<file path="config.mk">
export PLATFORM = asap7
export DESIGN_NAME = adc_scan_scheduler
export DESIGN_NICKNAME = d
export VERILOG_FILES = /design/src/rtl/adc_scan_pkg.sv /design/src/rtl/adc_period_timer.sv /design/src/rtl/adc_scan_scheduler.sv
export SDC_FILE = /design/constraint.sdc
export NUM_CORES = 1
export LEC_CHECK = 0
export BUFFER_PORTS_ARGS = -buffer_cell BUFx2_ASAP7_75t_R
export CORE_ASPECT_RATIO = 1.4
export CORE_UTILIZATION = 45
export CORNER = TC
export CTS_CLUSTER_SIZE = 10
export DETAILED_ROUTE_END_ITERATION = 7
export MAX_ROUTING_LAYER = M5
export PLACE_DENSITY = 0.72
export SLEW_MARGIN = 5
export SYNTH_ARGS = -nofsm -noshare
export SYNTH_HDL_FRONTEND = slang
export SYNTH_SLANG_ARGS = --single-unit
</file>
<file path="constraint.sdc">
# times in ps, capacitances in fF
create_clock -name clk_i -period 525 [get_ports clk_i]
set_input_delay 105 -clock clk_i [delete_from_list [all_inputs] [get_ports clk_i]]
set_output_delay 105 -clock clk_i [all_outputs]
set_load 1 [all_outputs]
</file>
<file path="src/rtl/adc_scan_pkg.sv">
// Shared constants, FSM encoding and channel search helper for the ADC scan scheduler.
package adc_scan_pkg;

  localparam int ADC_W       = 12;
  localparam int DEF_PERIOD  = 3117;
  localparam int DEF_TIMEOUT = 4096;
  localparam int MAX_CH      = 32;

  typedef enum logic [2:0] {
    S_IDLE,
    S_ISSUE,
    S_WAIT_DONE,
    S_STORE,
    S_FINISH
  } state_t;

  // Lowest set bit of mask at index >= from; -1 when none remains.
  function automatic int find_ch(input logic [MAX_CH-1:0] mask, input int from);
    int r;
    r = -1;
    for (int i = MAX_CH - 1; i >= 0; i--) begin
      if (mask[i] && (i >= from)) r = i;
    end
    return r;
  endfunction

endpackage

</file>
<file path="src/rtl/adc_period_timer.sv">
// Free-running scan period counter: counts 0..PERIOD-1 while enabled, ticks on the last count.
module adc_period_timer
  import adc_scan_pkg::*;
#(
  parameter int PERIOD = DEF_PERIOD
) (
  input  logic clk_i,
  input  logic rst_i,
  input  logic en_i,
  output logic tick_o
);

  localparam int CW = (PERIOD > 1) ? $clog2(PERIOD) : 1;
  localparam logic [CW-1:0] LAST = CW'(PERIOD - 1);

  logic [CW-1:0] cnt_q;

  always_ff @(posedge clk_i) begin
    if (rst_i || !en_i || (cnt_q == LAST)) cnt_q <= '0;
    else                                   cnt_q <= cnt_q + CW'(1);
  end

  assign tick_o = en_i && (cnt_q == LAST);

endmodule

</file>
<file path="src/rtl/adc_scan_scheduler.sv">
// Scan scheduler: turns period ticks and one-shot requests into per-channel SPI conversions.
// Optional conversion watchdog enabled by defining ADC_SCAN_TIMEOUT_EN.
//
// state     | meaning
// IDLE      | waiting for a pending request; snapshots mask/mode on start
// ISSUE     | waiting for engine idle, then pulses conv_start
// WAIT_DONE | conversion in flight, waiting for conv_done
// STORE     | result written; pick next channel or finish
// FINISH    | scan_done pulse active; busy drops on exit
module adc_scan_scheduler
  import adc_scan_pkg::*;
#(
  parameter int NUM_CH  = 2,
  parameter int CH_W    = (NUM_CH > 1) ? $clog2(NUM_CH) : 1,
  parameter int PERIOD  = DEF_PERIOD,
  parameter int TIMEOUT = DEF_TIMEOUT
) (
  input  logic                    clk_i,
  input  logic                    rst_i,
  input  logic                    scan_en_i,
  input  logic [NUM_CH-1:0]       ch_mask_i,
  input  logic                    sgl_mode_i,
  input  logic                    oneshot_req_i,
  output logic                    conv_start_o,
  output logic [CH_W-1:0]         conv_ch_o,
  output logic                    conv_sgl_o,
  input  logic                    conv_busy_i,
  input  logic                    conv_done_i,
  input  logic [ADC_W-1:0]        conv_data_i,
  output logic [ADC_W*NUM_CH-1:0] res_data_o,
  output logic                    res_valid_o,
  output logic [CH_W-1:0]         res_ch_o,
  output logic                    scan_done_o,
  output logic                    busy_o,
  output logic                    overrun_o,
  output logic                    timeout_err_o
);

  state_t                       state_q;
  logic                         pending_q;
  logic [NUM_CH-1:0]            mask_q;
  logic [CH_W-1:0]              ch_q;
  logic [CH_W-1:0]              res_ch_q;
  logic [NUM_CH-1:0][ADC_W-1:0] res_q;
  logic conv_start_q, conv_sgl_q, res_valid_q, scan_done_q, busy_q, overrun_q;

  logic              tick;
  logic [MAX_CH-1:0] live_ext, snap_ext;
  int                first_idx, next_idx;

  adc_period_timer #(.PERIOD(PERIOD)) u_timer (
    .clk_i  (clk_i),
    .rst_i  (rst_i),
    .en_i   (scan_en_i),
    .tick_o (tick)
  );

  always_comb begin
    live_ext = '0;
    snap_ext = '0;
    live_ext[NUM_CH-1:0] = ch_mask_i;
    snap_ext[NUM_CH-1:0] = mask_q;
    first_idx = find_ch(live_ext, 0);
    next_idx  = find_ch(snap_ext, int'(ch_q) + 1);
  end

`ifdef ADC_SCAN_TIMEOUT_EN
  localparam int TW = $clog2(TIMEOUT + 1);
  logic [TW-1:0] tmo_q;
  logic          timeout_q;
`endif

  always_ff @(posedge clk_i) begin
    if (rst_i) begin
      state_q      <= S_IDLE;
      pending_q    <= 1'b0;
      mask_q       <= '0;
      ch_q         <= '0;
      res_ch_q     <= '0;
      res_q        <= '0;
      conv_start_q <= 1'b0;
      conv_sgl_q   <= 1'b0;
      res_valid_q  <= 1'b0;
      scan_done_q  <= 1'b0;
      busy_q       <= 1'b0;
      overrun_q    <= 1'b0;
`ifdef ADC_SCAN_TIMEOUT_EN
      tmo_q        <= '0;
      timeout_q    <= 1'b0;
`endif
    end else begin
      conv_start_q <= 1'b0;
      res_valid_q  <= 1'b0;
      scan_done_q  <= 1'b0;
      // Ticks landing mid-scan are dropped, only flagged.
      if (state_q != S_IDLE && tick) overrun_q <= 1'b1;
      if (state_q != S_IDLE && oneshot_req_i) pending_q <= 1'b1;

      case (state_q)
        S_IDLE: begin
          pending_q <= !pending_q && (tick || oneshot_req_i);
          if (pending_q && (first_idx >= 0)) begin
            mask_q     <= ch_mask_i;
            conv_sgl_q <= sgl_mode_i;
            ch_q       <= CH_W'(first_idx);
            busy_q     <= 1'b1;
            state_q    <= S_ISSUE;
          end
        end
        S_ISSUE: begin
          if (!conv_busy_i) begin
            conv_start_q <= 1'b1;
            state_q      <= S_WAIT_DONE;
`ifdef ADC_SCAN_TIMEOUT_EN
            tmo_q        <= TW'(TIMEOUT - 1);
`endif
          end
        end
        S_WAIT_DONE: begin
          if (conv_done_i) begin
            res_q[ch_q] <= conv_data_i;
            res_valid_q <= 1'b1;
            res_ch_q    <= ch_q;
            state_q     <= S_STORE;
          end
`ifdef ADC_SCAN_TIMEOUT_EN
          else if (tmo_q == '0) begin
            timeout_q <= 1'b1;
            if (next_idx >= 0) begin
              ch_q    <= CH_W'(next_idx);
              state_q <= S_ISSUE;
            end else begin
              scan_done_q <= 1'b1;
              state_q     <= S_FINISH;
            end
          end else begin
            tmo_q <= tmo_q - TW'(1);
          end
`endif
        end
        S_STORE: begin
          if (next_idx >= 0) begin
            ch_q    <= CH_W'(next_idx);
            state_q <= S_ISSUE;
          end else begin
            scan_done_q <= 1'b1;
            state_q     <= S_FINISH;
          end
        end
        S_FINISH: begin
          busy_q  <= 1'b0;
          state_q <= S_IDLE;
        end
        default: state_q <= S_IDLE;
      endcase
    end
  end

  assign conv_start_o = conv_start_q;
  assign conv_ch_o    = ch_q;
  assign conv_sgl_o   = conv_sgl_q;
  assign res_data_o   = res_q;
  assign res_valid_o  = res_valid_q;
  assign res_ch_o     = res_ch_q;
  assign scan_done_o  = scan_done_q;
  assign busy_o       = busy_q;
  assign overrun_o    = overrun_q;

`ifdef ADC_SCAN_TIMEOUT_EN
  assign timeout_err_o = timeout_q;
`else
  // Watchdog compiled out: constant 0, written against TIMEOUT so the parameter stays referenced.
  assign timeout_err_o = (TIMEOUT < 0);
`endif

endmodule

</file>
After elaboration in Yosys (flattened, before gate mapping):

Cells that the tools add are included.

* flip-flop bits (word level): 50
* input bits: 21
* output and inout bits: 33
* logic and storage cells: 82

* add/subtract/negate cells: 2
* magnitude comparators: 6
* eq/ne operators: 9
* mux-type cells: 22
* bitwise logic cells: 3
* reductions and logical operators: 26

Operator list (count)
* 32-bit 2-to-1 mux: 4
* 32-bit by 1-bit greater-or-equal comparator with 1-bit output, second input constant: 2
* 24-bit bitwise mux: 1
* 12-bit by 1-bit adder with 12-bit output, second input constant: 1
* 12-bit demux with 1-bit select: 1
* 12-bit equality test, second input constant: 1
* 12-bit 2-to-1 mux: 1
* 3-bit 2-to-1 mux: 4
* 3-bit one-hot mux with 4 select lines: 1
* 1-bit logical AND: 8
* 1-bit 2-to-1 mux: 8
* 2-bit != test, second input constant: 4
* 3-bit by 2-bit equality test with 1-bit output, second input constant: 2
* 2-bit AND reduction: 3
* 3-bit AND reduction: 2
* 2-bit nonzero test: 3
* 2-bit OR reduction: 3
* 1-bit by 2-bit greater-or-equal comparator with 1-bit output, first input constant: 2
* 1-bit one-hot mux with 2 select lines: 2
* 3-bit by 1-bit equality test with 1-bit output, second input constant: 1
* 3-bit equality test, second input constant: 1
* 3-bit logical NOT: 1
* 1-bit logical OR: 3
* 1-bit NOT: 3
* 5 further kinds: 6

Depth between registers and ports, before layout:

Gate-level depths: netlist (run 1).

* word-level depth: 8
* depth in mapped cells: 7
* mapped depth without buffers: 4

Cells and area by module:

A second synthesis (run 1) with hierarchy kept.

* cells, all modules: 235
* area, all modules: 31.026 µm²

By module, submodules not included
* adc_scan_scheduler: instances 1, cells an instance 180, area each 23.372 µm², seq. area each 10.789 µm²
* adc_period_timer: instances 1, cells an instance 55, area each 7.654 µm², seq. area each 3.499 µm²

Worst setup path after synthesis (run 1):

OpenSTA, ideal clock, no wires.

* path kind: in2reg
* start: input conv_done_i
* end: register res_q, in the netlist res_data_o[15]
* library setup time: 20.1 ps
* arrival time: 253.4 ps
* data required time: 504.9 ps
* slack: 251.5 ps
* cell stages on the path: 6
* path buffers: 2
* path through: INVx1 -> OR5x1 -> BUFx3 -> BUFx3 -> NAND2x1 -> OA211x2

* longest elaborated chain between the ends: 1

Ends and longest elaborated chain
* start: declaration: line adc_scan_scheduler.sv:28 `input logic conv_done_i,`
* 2-bit AND reduction (no source line)
* end signal: indexed assignment: line adc_scan_scheduler.sv:121 `res_q[ch_q] <= conv_data_i;`
* end: declaration: line adc_scan_scheduler.sv:44 `logic [NUM_CH-1:0][ADC_W-1:0] res_q;`

Every way passes these cells.
A chain may end at the register's enable or synchronous reset.

Worst setup path in the final report (run 1):

* start: register state_q[0]
* end: register res_q, in the netlist res_data_o[21]

* longest elaborated chain between the ends: 2

Ends and longest elaborated chain
* start: declaration: line adc_scan_scheduler.sv:39 `state_t state_q;`
* start signal: assignment: line adc_scan_scheduler.sv:75 `state_q <= S_IDLE;`
* start signal: assignment: line adc_scan_scheduler.sv:107 `state_q <= S_ISSUE;`
* start signal: assignment: line adc_scan_scheduler.sv:113 `state_q <= S_WAIT_DONE;`
* 3-bit by 2-bit equality test with 1-bit output: line adc_scan_scheduler.sv:99 `case (state_q)`
* 2-bit AND reduction (no source line)

Every way passes these cells.

==> results.cfg, run 1 <==
[routing]
wl_um = 501
dr_wl_m3_um = 235
wl_m4_um = 49
wl_m2_um = 192
vias_per_cell = 5.80
dr.pass1.iters = 3
drt_iter0_drc = 51
wl_per_cell_um = 1.44
vias = 2011
drc = 0
ant_nets = 0
top_layer_used = M5

[grt]
grt_max_degree = 33
overflow = 0
grt_pass1_wl_um = 822
grt_usage = 0.0779
first_global_vias = 1885

[die]
die_height_um = 11.7
core_um2 = 65.3
placementRows = 35
die_area_um2 = 105
initial_utilization = 0.468
ioPinCount = 54
die_x_um = 8.96

[synth]
synthSimpleGateAreaFrac = 0.240
synth.net_count = 253
yosysUniqueCellTypes = 29
synth_area_leaders = DFFHQNx1, OA211x2, NAND2x1
synth_top_area_frac = 0.468
synthArstFlopShare = 0
synthCells = 232
netlist_area_um2 = 30.5
synth.most_common_cell = DFFHQNx1
yosys.area_share.xor_xnor = 0.0210
avgSynthCellArea_um2 = 0.132
synth_comb_area_leader = simple AND/OR/NAND/NOR gates
yosys.area.top_type = DFFHQNx1
ys_ff_latch = 49
ys_top_cells_by_count = DFFHQNx1, INVx1, NAND2x1
synth_compound_area_frac = 0.168
synth-seq-area-share = 0.468
yosys_warnings = 1
ys.flop_type = DFFHQNx1
synth_adder_area_share = 0

[power_and_ir_drop]
seqPwrFrac = 0.532
p_comb_frac = 0.112
fin_total_pwr_w = 0.000225
p_leak_nw = 33.5
intPower_w = 0.000173
pwr-share-clk = 0.356
powerDensity_nw_per_um2 = 6200
switchingPower_w = 0.0000523
swShare = 0.232
vdd_ir_drop_max_v = 0.00202

[worst_setup_path]
end_kind = flop
critical-path-max-stage-delay_ps = 120
cp_cell_sequence = INVx3 -> OR5x1 -> NAND2x1 -> OA211x2
rrSetupSlack_ps = 207
r2r_cells = 4
slowest_stage = OR5x1
timing.rr.start = state_q[0]
arrival_ps = 362
crit_type = reg2reg
required_ps = 568
path_max_fanout = 24
startpoint_type = flop
timing.rr.end = res_data_o[21]

[clock_network]
cts.sinks = 49
clock_latency_ps = 57
cts_resized = 0
cts_buffer_depth = 2
ctsHoldBuffers = 0
root_buffer = BUFx2
h-tree-depth = 2
cts_buffers = 5
path_clk_slew_ps = 44
cts_tree = done
postCtsSetupBuffers = 0

[cells_and_area]
nNetsFinal = 297
drive_gt1_frac = 0.390
area_growth_pct = 19.1
n_antenna_cell = 0

[place]
numPortBuffers = 52
gp_congestion = 0.542
dp.final_hpwl_um = 376

[sta]
fin_crit_sh = 0.606
slew_violations = 0
tightest_slew_ps = 203
relSlewSlack = 0.366
min_period_ps = 318
setup_tns_ps = 0
rsz0062_at_grt = false
setup_violations = 0
final_hold_viol_count = 0
fin_skew_ps = 5.25
fmax_ghz = 3.14

[hold_path]
holdCritPathClass = in2reg
holdPathStages = 2
min-delay-start = ch_mask_i[0]
whs_endpoint = conv_ch_o

[flow_run]
drv_cap = 0

[outcome]
status = finished clean
power by group through the flow:
stage / sequential, W / combinational [W] / clock, W
floorplan: 0.000123 / 0.0000208 / 0
finish: 0.000120 / 0.0000252 / 0.0000803
CTS: 0.000120 / 0.0000254 / 0.0000810
global placement: 0.000125 / 0.0000252 / 0
global route: 0.000120 / 0.0000268 / 0.0000835
detailed placement: 0.000125 / 0.0000253 / 0
cells by family (layout without fill, tap and decap cells):
group / after synthesis / count (layout)
simple gates: 79 / 79
buf+inv: 57 / 102
flops: 49 / 49
compound gates: 42 / 42
xor+xnor: 4 / 4
other cells: 1 / 1
how the worst max path moves through the flow:
stage | to | from | slack, ps
floorplan | res_data_o[15] | conv_done_i | 251
global placement | res_ch_o | conv_done_i | 185
detailed placement | res_ch_o | conv_done_i | 183
CTS | res_data_o[21] | state_q[0] | 209
global route | res_data_o[21] | state_q[0] | 195
finish | res_data_o[21] | state_q[0] | 207
sequential cells by signal, summed over array words and instances (netlist names):
name,flops
res_data_o,24
busy_o,1
mask_q,1
overrun_o,1
conv_ch_o,1
res_valid_o,1
pending_q,1
scan_done_o,1
conv_start_o,1
u_timer.cnt_q,12
res_ch_o,1
state_q,3
conv_sgl_o,1
metrics by stage:
step	hold slack, ps	worst slack [ps]	utilization	instances	instance area, um^2
after floorplan	64.9	251	-	232	30.5
after global placement	63.0	185	0.538	339	35.2
after detailed placement	63.1	183	0.538	339	35.2
after CTS	59.8	209	0.557	347	36.4
after global routing	60.4	195	0.557	347	36.4
final	59.7	207	0.557	347	36.4
final cells by class:
class / count / area, um^2
Clock buffer: 8 / 1.21
Fill cell: 359 / 28.9
Inverter: 41 / 1.84
Multi-Input combinational cell: 125 / 13.1
Sequential cell: 49 / 14.3
Tap cell: 70 / 2.04
Tie cell: 1 / 0.0437
Timing Repair Buffer: 53 / 3.88
cell usage in the layout, fill, tap and decap left out, drive strengths merged:
| cell type | n |
|---|---|
| BUF | 61 |
| DFFHQN | 49 |
| INV | 41 |
| NAND2 | 32 |
| OA211 | 28 |
| AND3 | 13 |
| AND2 | 8 |
| AND4 | 7 |
| OR3 | 6 |
| NOR2 | 5 |
| OR5 | 5 |
| OAI21 | 4 |
| AOI21 | 3 |
| XOR2 | 3 |
| AOI211 | 3 |
| OA21 | 2 |
| OR4 | 1 |
| XNOR2 | 1 |
| OR2 | 1 |
| OA31 | 1 |
| AO21 | 1 |
| NAND3 | 1 |
| TIELO | 1 |
critical path: cells and delay by family (launching register included):
kind | cells | cell delay [ps]
AO/OA/AOI/OAI | 1 | 32
buffers and inverters | 1 | 17
flip-flops | 1 | 94
AND/OR/NAND/NOR | 2 | 153
metal layers:
metal  up-vias  global-route usage
M1         849                   -
M2        1038               0.125
M3          95               0.117
M4          29              0.0247
M5           0              0.0251
M6           0                   -
M7           -                   -
No activity file was read; power rests on OpenSTA's default activity.
==> run 2: changes to the inputs <==
--- a/config.mk
+++ b/config.mk
@@ -5,6 +5,7 @@
 export SDC_FILE = /design/constraint.sdc
 export NUM_CORES = 1
 export LEC_CHECK = 0
+export ABC_AREA = 1
 export BUFFER_PORTS_ARGS = -buffer_cell BUFx2_ASAP7_75t_R
 export CORE_ASPECT_RATIO = 1.4
 export CORE_UTILIZATION = 45
@@ -12,7 +13,7 @@
 export CTS_CLUSTER_SIZE = 10
 export DETAILED_ROUTE_END_ITERATION = 7
 export MAX_ROUTING_LAYER = M5
-export PLACE_DENSITY = 0.72
+export PLACE_DENSITY = 0.74
 export SLEW_MARGIN = 5
 export SYNTH_ARGS = -nofsm -noshare
 export SYNTH_HDL_FRONTEND = slang
==> constraint.sdc (replaced) <==
# times in ps, capacitances in fF
create_clock -name clk_i -period 270 [get_ports clk_i]
set_input_delay 54 -clock clk_i [delete_from_list [all_inputs] [get_ports clk_i]]
set_output_delay 54 -clock clk_i [all_outputs]
set_load 1 [all_outputs]
==> run 2 against run 1 <==
Sequential share of layout area decreased by 4.4 points. Global-route usage rose by 0.31 points. Register-to-register slack lost 190 ps. Critical path depth rose by 3. Clock power increased by 33%. Fmax increased by 28%. Non-clock buffer count up 6. Clock skew down 0.33 ps. Synthesized cell count increased by 19%. Area after synthesis is 13% higher. Utilization decreased by 1.4 points. Combinational power is 130% higher. Critical path type unchanged. Highest routed layer unchanged.
==> results.cfg, run 2 <==
[sta]
setup_tns_ps = 0
min_period_ps = 249
fin_crit_sh = 0.921
relSlewSlack = 0.780
rsz0062_at_grt = false
fin_skew_ps = 4.93
fmax_ghz = 4.02
final_hold_viol_count = 0
hold_slack_ps = 12.4
slew_violations = 0
tightest_slew_ps = 70.3
setup_violations = 0

[synth]
netlist_area_um2 = 34.4
synth_area_leaders = DFFHQNx1, AOI21x1, INVx1
avgSynthCellArea_um2 = 0.125
synthCells = 275
synth.net_count = 296
yosys.area.top_type = DFFHQNx1
synth_top_area_frac = 0.415
yosysUniqueCellTypes = 27
ys.flop_type = DFFHQNx1
synth.most_common_cell = INVx1
synthArstFlopShare = 0
synth-seq-area-share = 0.415
ys_ff_latch = 49
yosys_warnings = 1
ys_top_cells_by_count = INVx1, DFFHQNx1, AOI21x1

[die]
die_height_um = 12.3
die_area_um2 = 116
initial_utilization = 0.456
core_um2 = 75.3
placementRows = 38
ioPinCount = 54
die_x_um = 9.39

[power_and_ir_drop]
p_leak_nw = 36.4
pwr-share-clk = 0.274
swShare = 0.274
p_comb_frac = 0.147
intPower_w = 0.000284
powerDensity_nw_per_um2 = 9560
vdd_ir_drop_max_v = 0.00371
switchingPower_w = 0.000107
seqPwrFrac = 0.579
fin_total_pwr_w = 0.000391

[hold_path]
holdCritPathClass = in2reg
min-delay-start = sgl_mode_i

[worst_setup_path]
timing.rr.start = state_q[1]
crit_type = reg2reg
startpoint_type = flop
arrival_ps = 295
end_kind = flop
crit_path_start = state_q[1]
path_max_fanout = 20
required_ps = 316

[flow_run]
drv_cap = 0

[place]
numPortBuffers = 52
gp_congestion = 0.542
placed_area_um2 = 40.2
dp.final_hpwl_um = 438

[clock_network]
cts_buffer_depth = 2
path_clk_slew_ps = 43
cts.sinks = 49
cts_buffers = 5
ctsHoldBuffers = 0
h-tree-depth = 2
postCtsSetupBuffers = 0
clock_latency_ps = 57
cts_resized = 0
root_buffer = BUFx2
cts_tree = done

[routing]
wl_um = 543
wl_per_cell_um = 1.33
drc = 0
vias = 2245
wl_m4_um = 50
ant_nets = 0
wl_m2_um = 209
top_layer_used = M5
dr_wl_m3_um = 256
dr.pass1.iters = 2
vias_per_cell = 5.49
drt_iter0_drc = 16

[cells_and_area]
fillers = 418
largest_reg_flops = 24
stdcell_area_um2 = 40.9
layout_commonest_cell = INVx1
nNetsFinal = 353
mostFrequentLayoutCells = INVx1, BUFx2, DFFHQNx1
n_antenna_cell = 0
area_growth_pct = 18.9
drive_gt1_frac = 0.342

[grt]
overflow = 0
first_global_vias = 2215
grt_max_degree = 32
grt_pass1_wl_um = 935
grt_usage = 0.0810

[outcome]
status = finished clean
-- run 2: cell count changes in the layout (fill, tap and decap cells not counted), sizes merged, moves of 15 or more --
cell,previous run,this run
AOI21,3,31
NOR2,5,24
OA211,28,0
OA21,2,26
INV,41,70
NAND2,32,17
-- run 2: logic make-up (layout without fill, tap and decap cells) --
family / Yosys count / count (layout) / synth area share
other cells: 1 / 1 / 0.00127
xor+xnor: 2 / 2 / 0.00933
compound gates: 72 / 72 / 0.232
flops: 49 / 49 / 0.415
buf+inv: 77 / 135 / 0.115
simple gates: 74 / 74 / 0.227
-- run 2: final timing paths --
| path | slack [ps] | cells past startpoint | endpoint |
|---|---|---|---|
| max | 21 | 7 | res_data_o[12] |
| min | 12 | 2 | conv_sgl_o |
| max reg2reg | 21 | 7 | res_data_o[12] |
| min reg2reg | 54 | 1 | overrun_o |
-- run 2: metrics by stage --
stage           util  cells  worst slack, ps
3_5_place_dp   0.533    401             29.6
5_1_grt        0.543    409             14.7
3_3_place_gp   0.533    401             32.1
6_report       0.543    409             21.2
2_1_floorplan      -    275             45.3
4_1_cts        0.543    409             25.2
-- run 2: per-layer routing --
metal,global-route usage,vias to the layer above
M1,-,958
M2,0.133,1166
M3,0.122,94
M4,0.0220,27
M5,0.0267,0
M6,-,0
M7,-,-
-- run 2: area by class of cell --
| type | count | area, um^2 | share of cell area |
|---|---|---|---|
| inverter | 68 | 3.02 | 0.0738 |
| clock inverter | 2 | 0.146 | 0.00356 |
| sequential | 49 | 14.3 | 0.349 |
| tap | 76 | 2.22 | 0.0542 |
| clock buffer | 6 | 0.569 | 0.0139 |
| multi-input combinational | 148 | 16.1 | 0.394 |
| timing repair buffer | 59 | 4.52 | 0.110 |
| tie | 1 | 0.0437 | 0.00107 |
-- run 2: power by group through the flow --
stage / logic [W] / registers (W) / clock network (W)
finish: 0.0000573 / 0.000226 / 0.000107
global route: 0.0000612 / 0.000227 / 0.000116
CTS: 0.0000579 / 0.000227 / 0.000109
detailed placement: 0.0000577 / 0.000237 / 0
global placement: 0.0000573 / 0.000237 / 0
floorplan: 0.0000448 / 0.000236 / 0
-- run 2: critical path, stage by stage (launching register included) --
cell,delay (ps)
DFFHQNx1,73
INVx2,16
AND3x4,28
NAND2x2,21
NOR2x2,22
BUFx6f,32
AOI21x1,16
OA21x2,24
==> run 3: changes to the inputs <==
--- a/config.mk
+++ b/config.mk
@@ -6,15 +6,17 @@
 export NUM_CORES = 1
 export LEC_CHECK = 0
 export ABC_AREA = 1
-export BUFFER_PORTS_ARGS = -buffer_cell BUFx2_ASAP7_75t_R
 export CORE_ASPECT_RATIO = 1.4
-export CORE_UTILIZATION = 45
+export CORE_UTILIZATION = 35
 export CORNER = TC
 export CTS_CLUSTER_SIZE = 10
 export DETAILED_ROUTE_END_ITERATION = 7
+export DONT_BUFFER_PORTS = 1
 export MAX_ROUTING_LAYER = M5
-export PLACE_DENSITY = 0.74
+export PLACE_DENSITY = 0.56
 export SLEW_MARGIN = 5
 export SYNTH_ARGS = -nofsm -noshare
 export SYNTH_HDL_FRONTEND = slang
+export SYNTH_HIERARCHICAL = 1
+export SYNTH_MINIMUM_KEEP_SIZE = 0
 export SYNTH_SLANG_ARGS = --single-unit
==> run 3 against run 2 <==
Cell area is 3.0% higher. Final cell count is 0.49% lower. Via count is 8.2% lower. Sequential cell count stayed put. Critical endpoint is now res_data_o[5].
==> results.cfg, run 3 <==
[outcome]
status = finished clean

[power_and_ir_drop]
powerDensity_nw_per_um2 = 11100
vdd_ir_drop_max_v = 0.00332
fin_total_pwr_w = 0.000469
p_leak_nw = 35.9

[sta]
tightest_slew_ps = 85.2
hold_slack_ps = 2.78
slew_violations = 0
min_period_ps = 250
fin_crit_sh = 0.928
final_hold_viol_count = 0
fmax_ghz = 3.99
fin_skew_ps = 3.51
relSlewSlack = 0.734
setup_tns_ps = 0
rsz0062_at_grt = false
setup_violations = 0

[clock_network]
cts_buffer_depth = 2
postCtsSetupBuffers = 0
path_clk_slew_ps = 30
cts_buffers = 5
cts_tree = done
cts.sinks = 49
clock_latency_ps = 58
cts_resized = 0
ctsHoldBuffers = 14
h-tree-depth = 2
root_buffer = BUFx4

[synth]
synth.most_common_cell = INVx1
synth_top_area_frac = 0.377
ys.flop_type = DFFHQNx1
netlist_area_um2 = 37.9
avgSynthCellArea_um2 = 0.127
synthCells = 298
ys_top_cells_by_count = INVx1, DFFHQNx1, NOR2x1
synthArstFlopShare = 0
synth-seq-area-share = 0.377
synth_area_leaders = DFFHQNx1, NOR2x2, INVx1
yosysUniqueCellTypes = 32
yosys_warnings = 33
yosys.area.top_type = DFFHQNx1
synth.net_count = 319
ys_ff_latch = 49

[hold_path]
min-delay-start = rst_i
whs_endpoint = res_data_o[8]
holdPathStages = 2
holdCritPathClass = in2reg

[die]
die_area_um2 = 154
placementRows = 45
core_um2 = 106
initial_utilization = 0.356
ioPinCount = 54
die_x_um = 10.8
die_height_um = 14.3

[flow_run]
drv_cap = 0

[worst_setup_path]
slowest_stage = DFFHQNx1
r2r_cells = 7
crit_path_start = state_q[2]
path_max_fanout = 20
arrival_ps = 305
rrSetupSlack_ps = 20
crit_family = simple AND/OR/NAND/NOR gates
cp_cell_sequence = NAND2x2 -> NOR2x2 -> NAND2x2 -> NOR2x2 -> BUFx3 -> NOR2x1 -> NOR2x2
crit_top_cell = NOR2x2
end_kind = flop
timing.rr.end = res_data_o[5]
worst-path-buf-inv = 1
crit_type = reg2reg
startpoint_type = flop
required_ps = 325
critical-path-max-stage-delay_ps = 64
timing.rr.start = state_q[2]

[cells_and_area]
largest_reg_flops = 24
mostFrequentLayoutCells = INVx1, DFFHQNx1, NOR2x1
n_antenna_cell = 0
nNetsFinal = 337
area_growth_pct = 11.2
layout_commonest_cell = INVx1
finish.utilization = 0.396
stdcell_area_um2 = 42.1
drive_gt1_frac = 0.278

[routing]
wl_m2_um = 231
ant_nets = 0
dr.pass1.iters = 2
drc = 0
wl_um = 601
drt_iter0_drc = 18
vias = 2061
dr_wl_m3_um = 292
wl_m4_um = 50
wl_per_cell_um = 1.48
vias_per_cell = 5.06

[grt]
first_global_vias = 2146
globalRoutem3Util = 0.103
grt_pass1_wl_um = 999
grt_max_degree = 22
grtUsagem4 = 0.0278
grt_usage = 0.0675
grt-busiest-layer = M2
overflow = 0
grt_use_m2 = 0.104

[place]
placed_area_um2 = 39.8
gp_congestion = 0.566
dp.final_hpwl_um = 478
numPortBuffers = 0
## run 3: cell count changes after synthesis, sizes merged, moves of 2 or more
cell / delta
NOR2: +29
OA21: -24
OAI21: +14
AOI21: -11
AO21: +9
BUF: +5
NAND2: +4
NOR3: -3
XOR2: +3
AND2: -2
AND3: -2
INV: +2
## run 3: how the worst max path moves through the flow
stage,end,slack [ps],cells past startpoint
after floorplan,res_data_o[10],25,7
after global placement,conv_ch_o,27,7
after detailed placement,res_data_o[3],24,7
after CTS,res_data_o[3],19,7
after global routing,res_data_o[2],7,7
final,res_data_o[5],20,7
## run 3: layout make-up
| cell class | instances | area (um^2) |
|---|---|---|
| fill | 539 | 64.2 |
| multi-input combinational | 164 | 18.5 |
| sequential | 49 | 14.3 |
| inverter | 70 | 3.19 |
| tap | 90 | 2.62 |
| timing repair buffer | 25 | 2.16 |
| clock buffer | 8 | 1.36 |
| tie | 1 | 0.0437 |
## run 3: per-stage QoR
| step | cells | worst slack [ps] |
|---|---|---|
| after floorplan | 298 | 25.3 |
| after global placement | 385 | 26.8 |
| after detailed placement | 385 | 23.6 |
| after CTS | 407 | 19.4 |
| after global routing | 407 | 7.22 |
| final | 407 | 19.5 |
## run 3: worst register-to-register path: stages (launching register included)
cell      delay, ps
DFFHQNx1         64
NAND2x2          28
NOR2x2           18
NAND2x2          25
NOR2x2           41
BUFx3            43
NOR2x1           16
NOR2x2           13
## run 3: metal layers
metal	share of wire	up-vias
M3	0.49	81
M6	0	0
M5	0.045	0
M7	0	-
M4	0.083	27
M2	0.38	1035
M1	-	918
## run 3: report_power, final
part           internal (W)  switching (W)
Combinational     0.0000261      0.0000396
Sequential         0.000225     0.00000533
Clock              0.000101      0.0000715
Total              0.000352       0.000116
## run 3: cell families after synthesis
| logic type | share of synthesized area |
|---|---|
| AOI/OAI and AO/OA | 0.170 |
| xor gates and xnor gates | 0.0254 |
| buffers and inverters | 0.134 |
| DFF | 0.377 |
| other | 0.00115 |
| and+or+nand+nor | 0.292 |
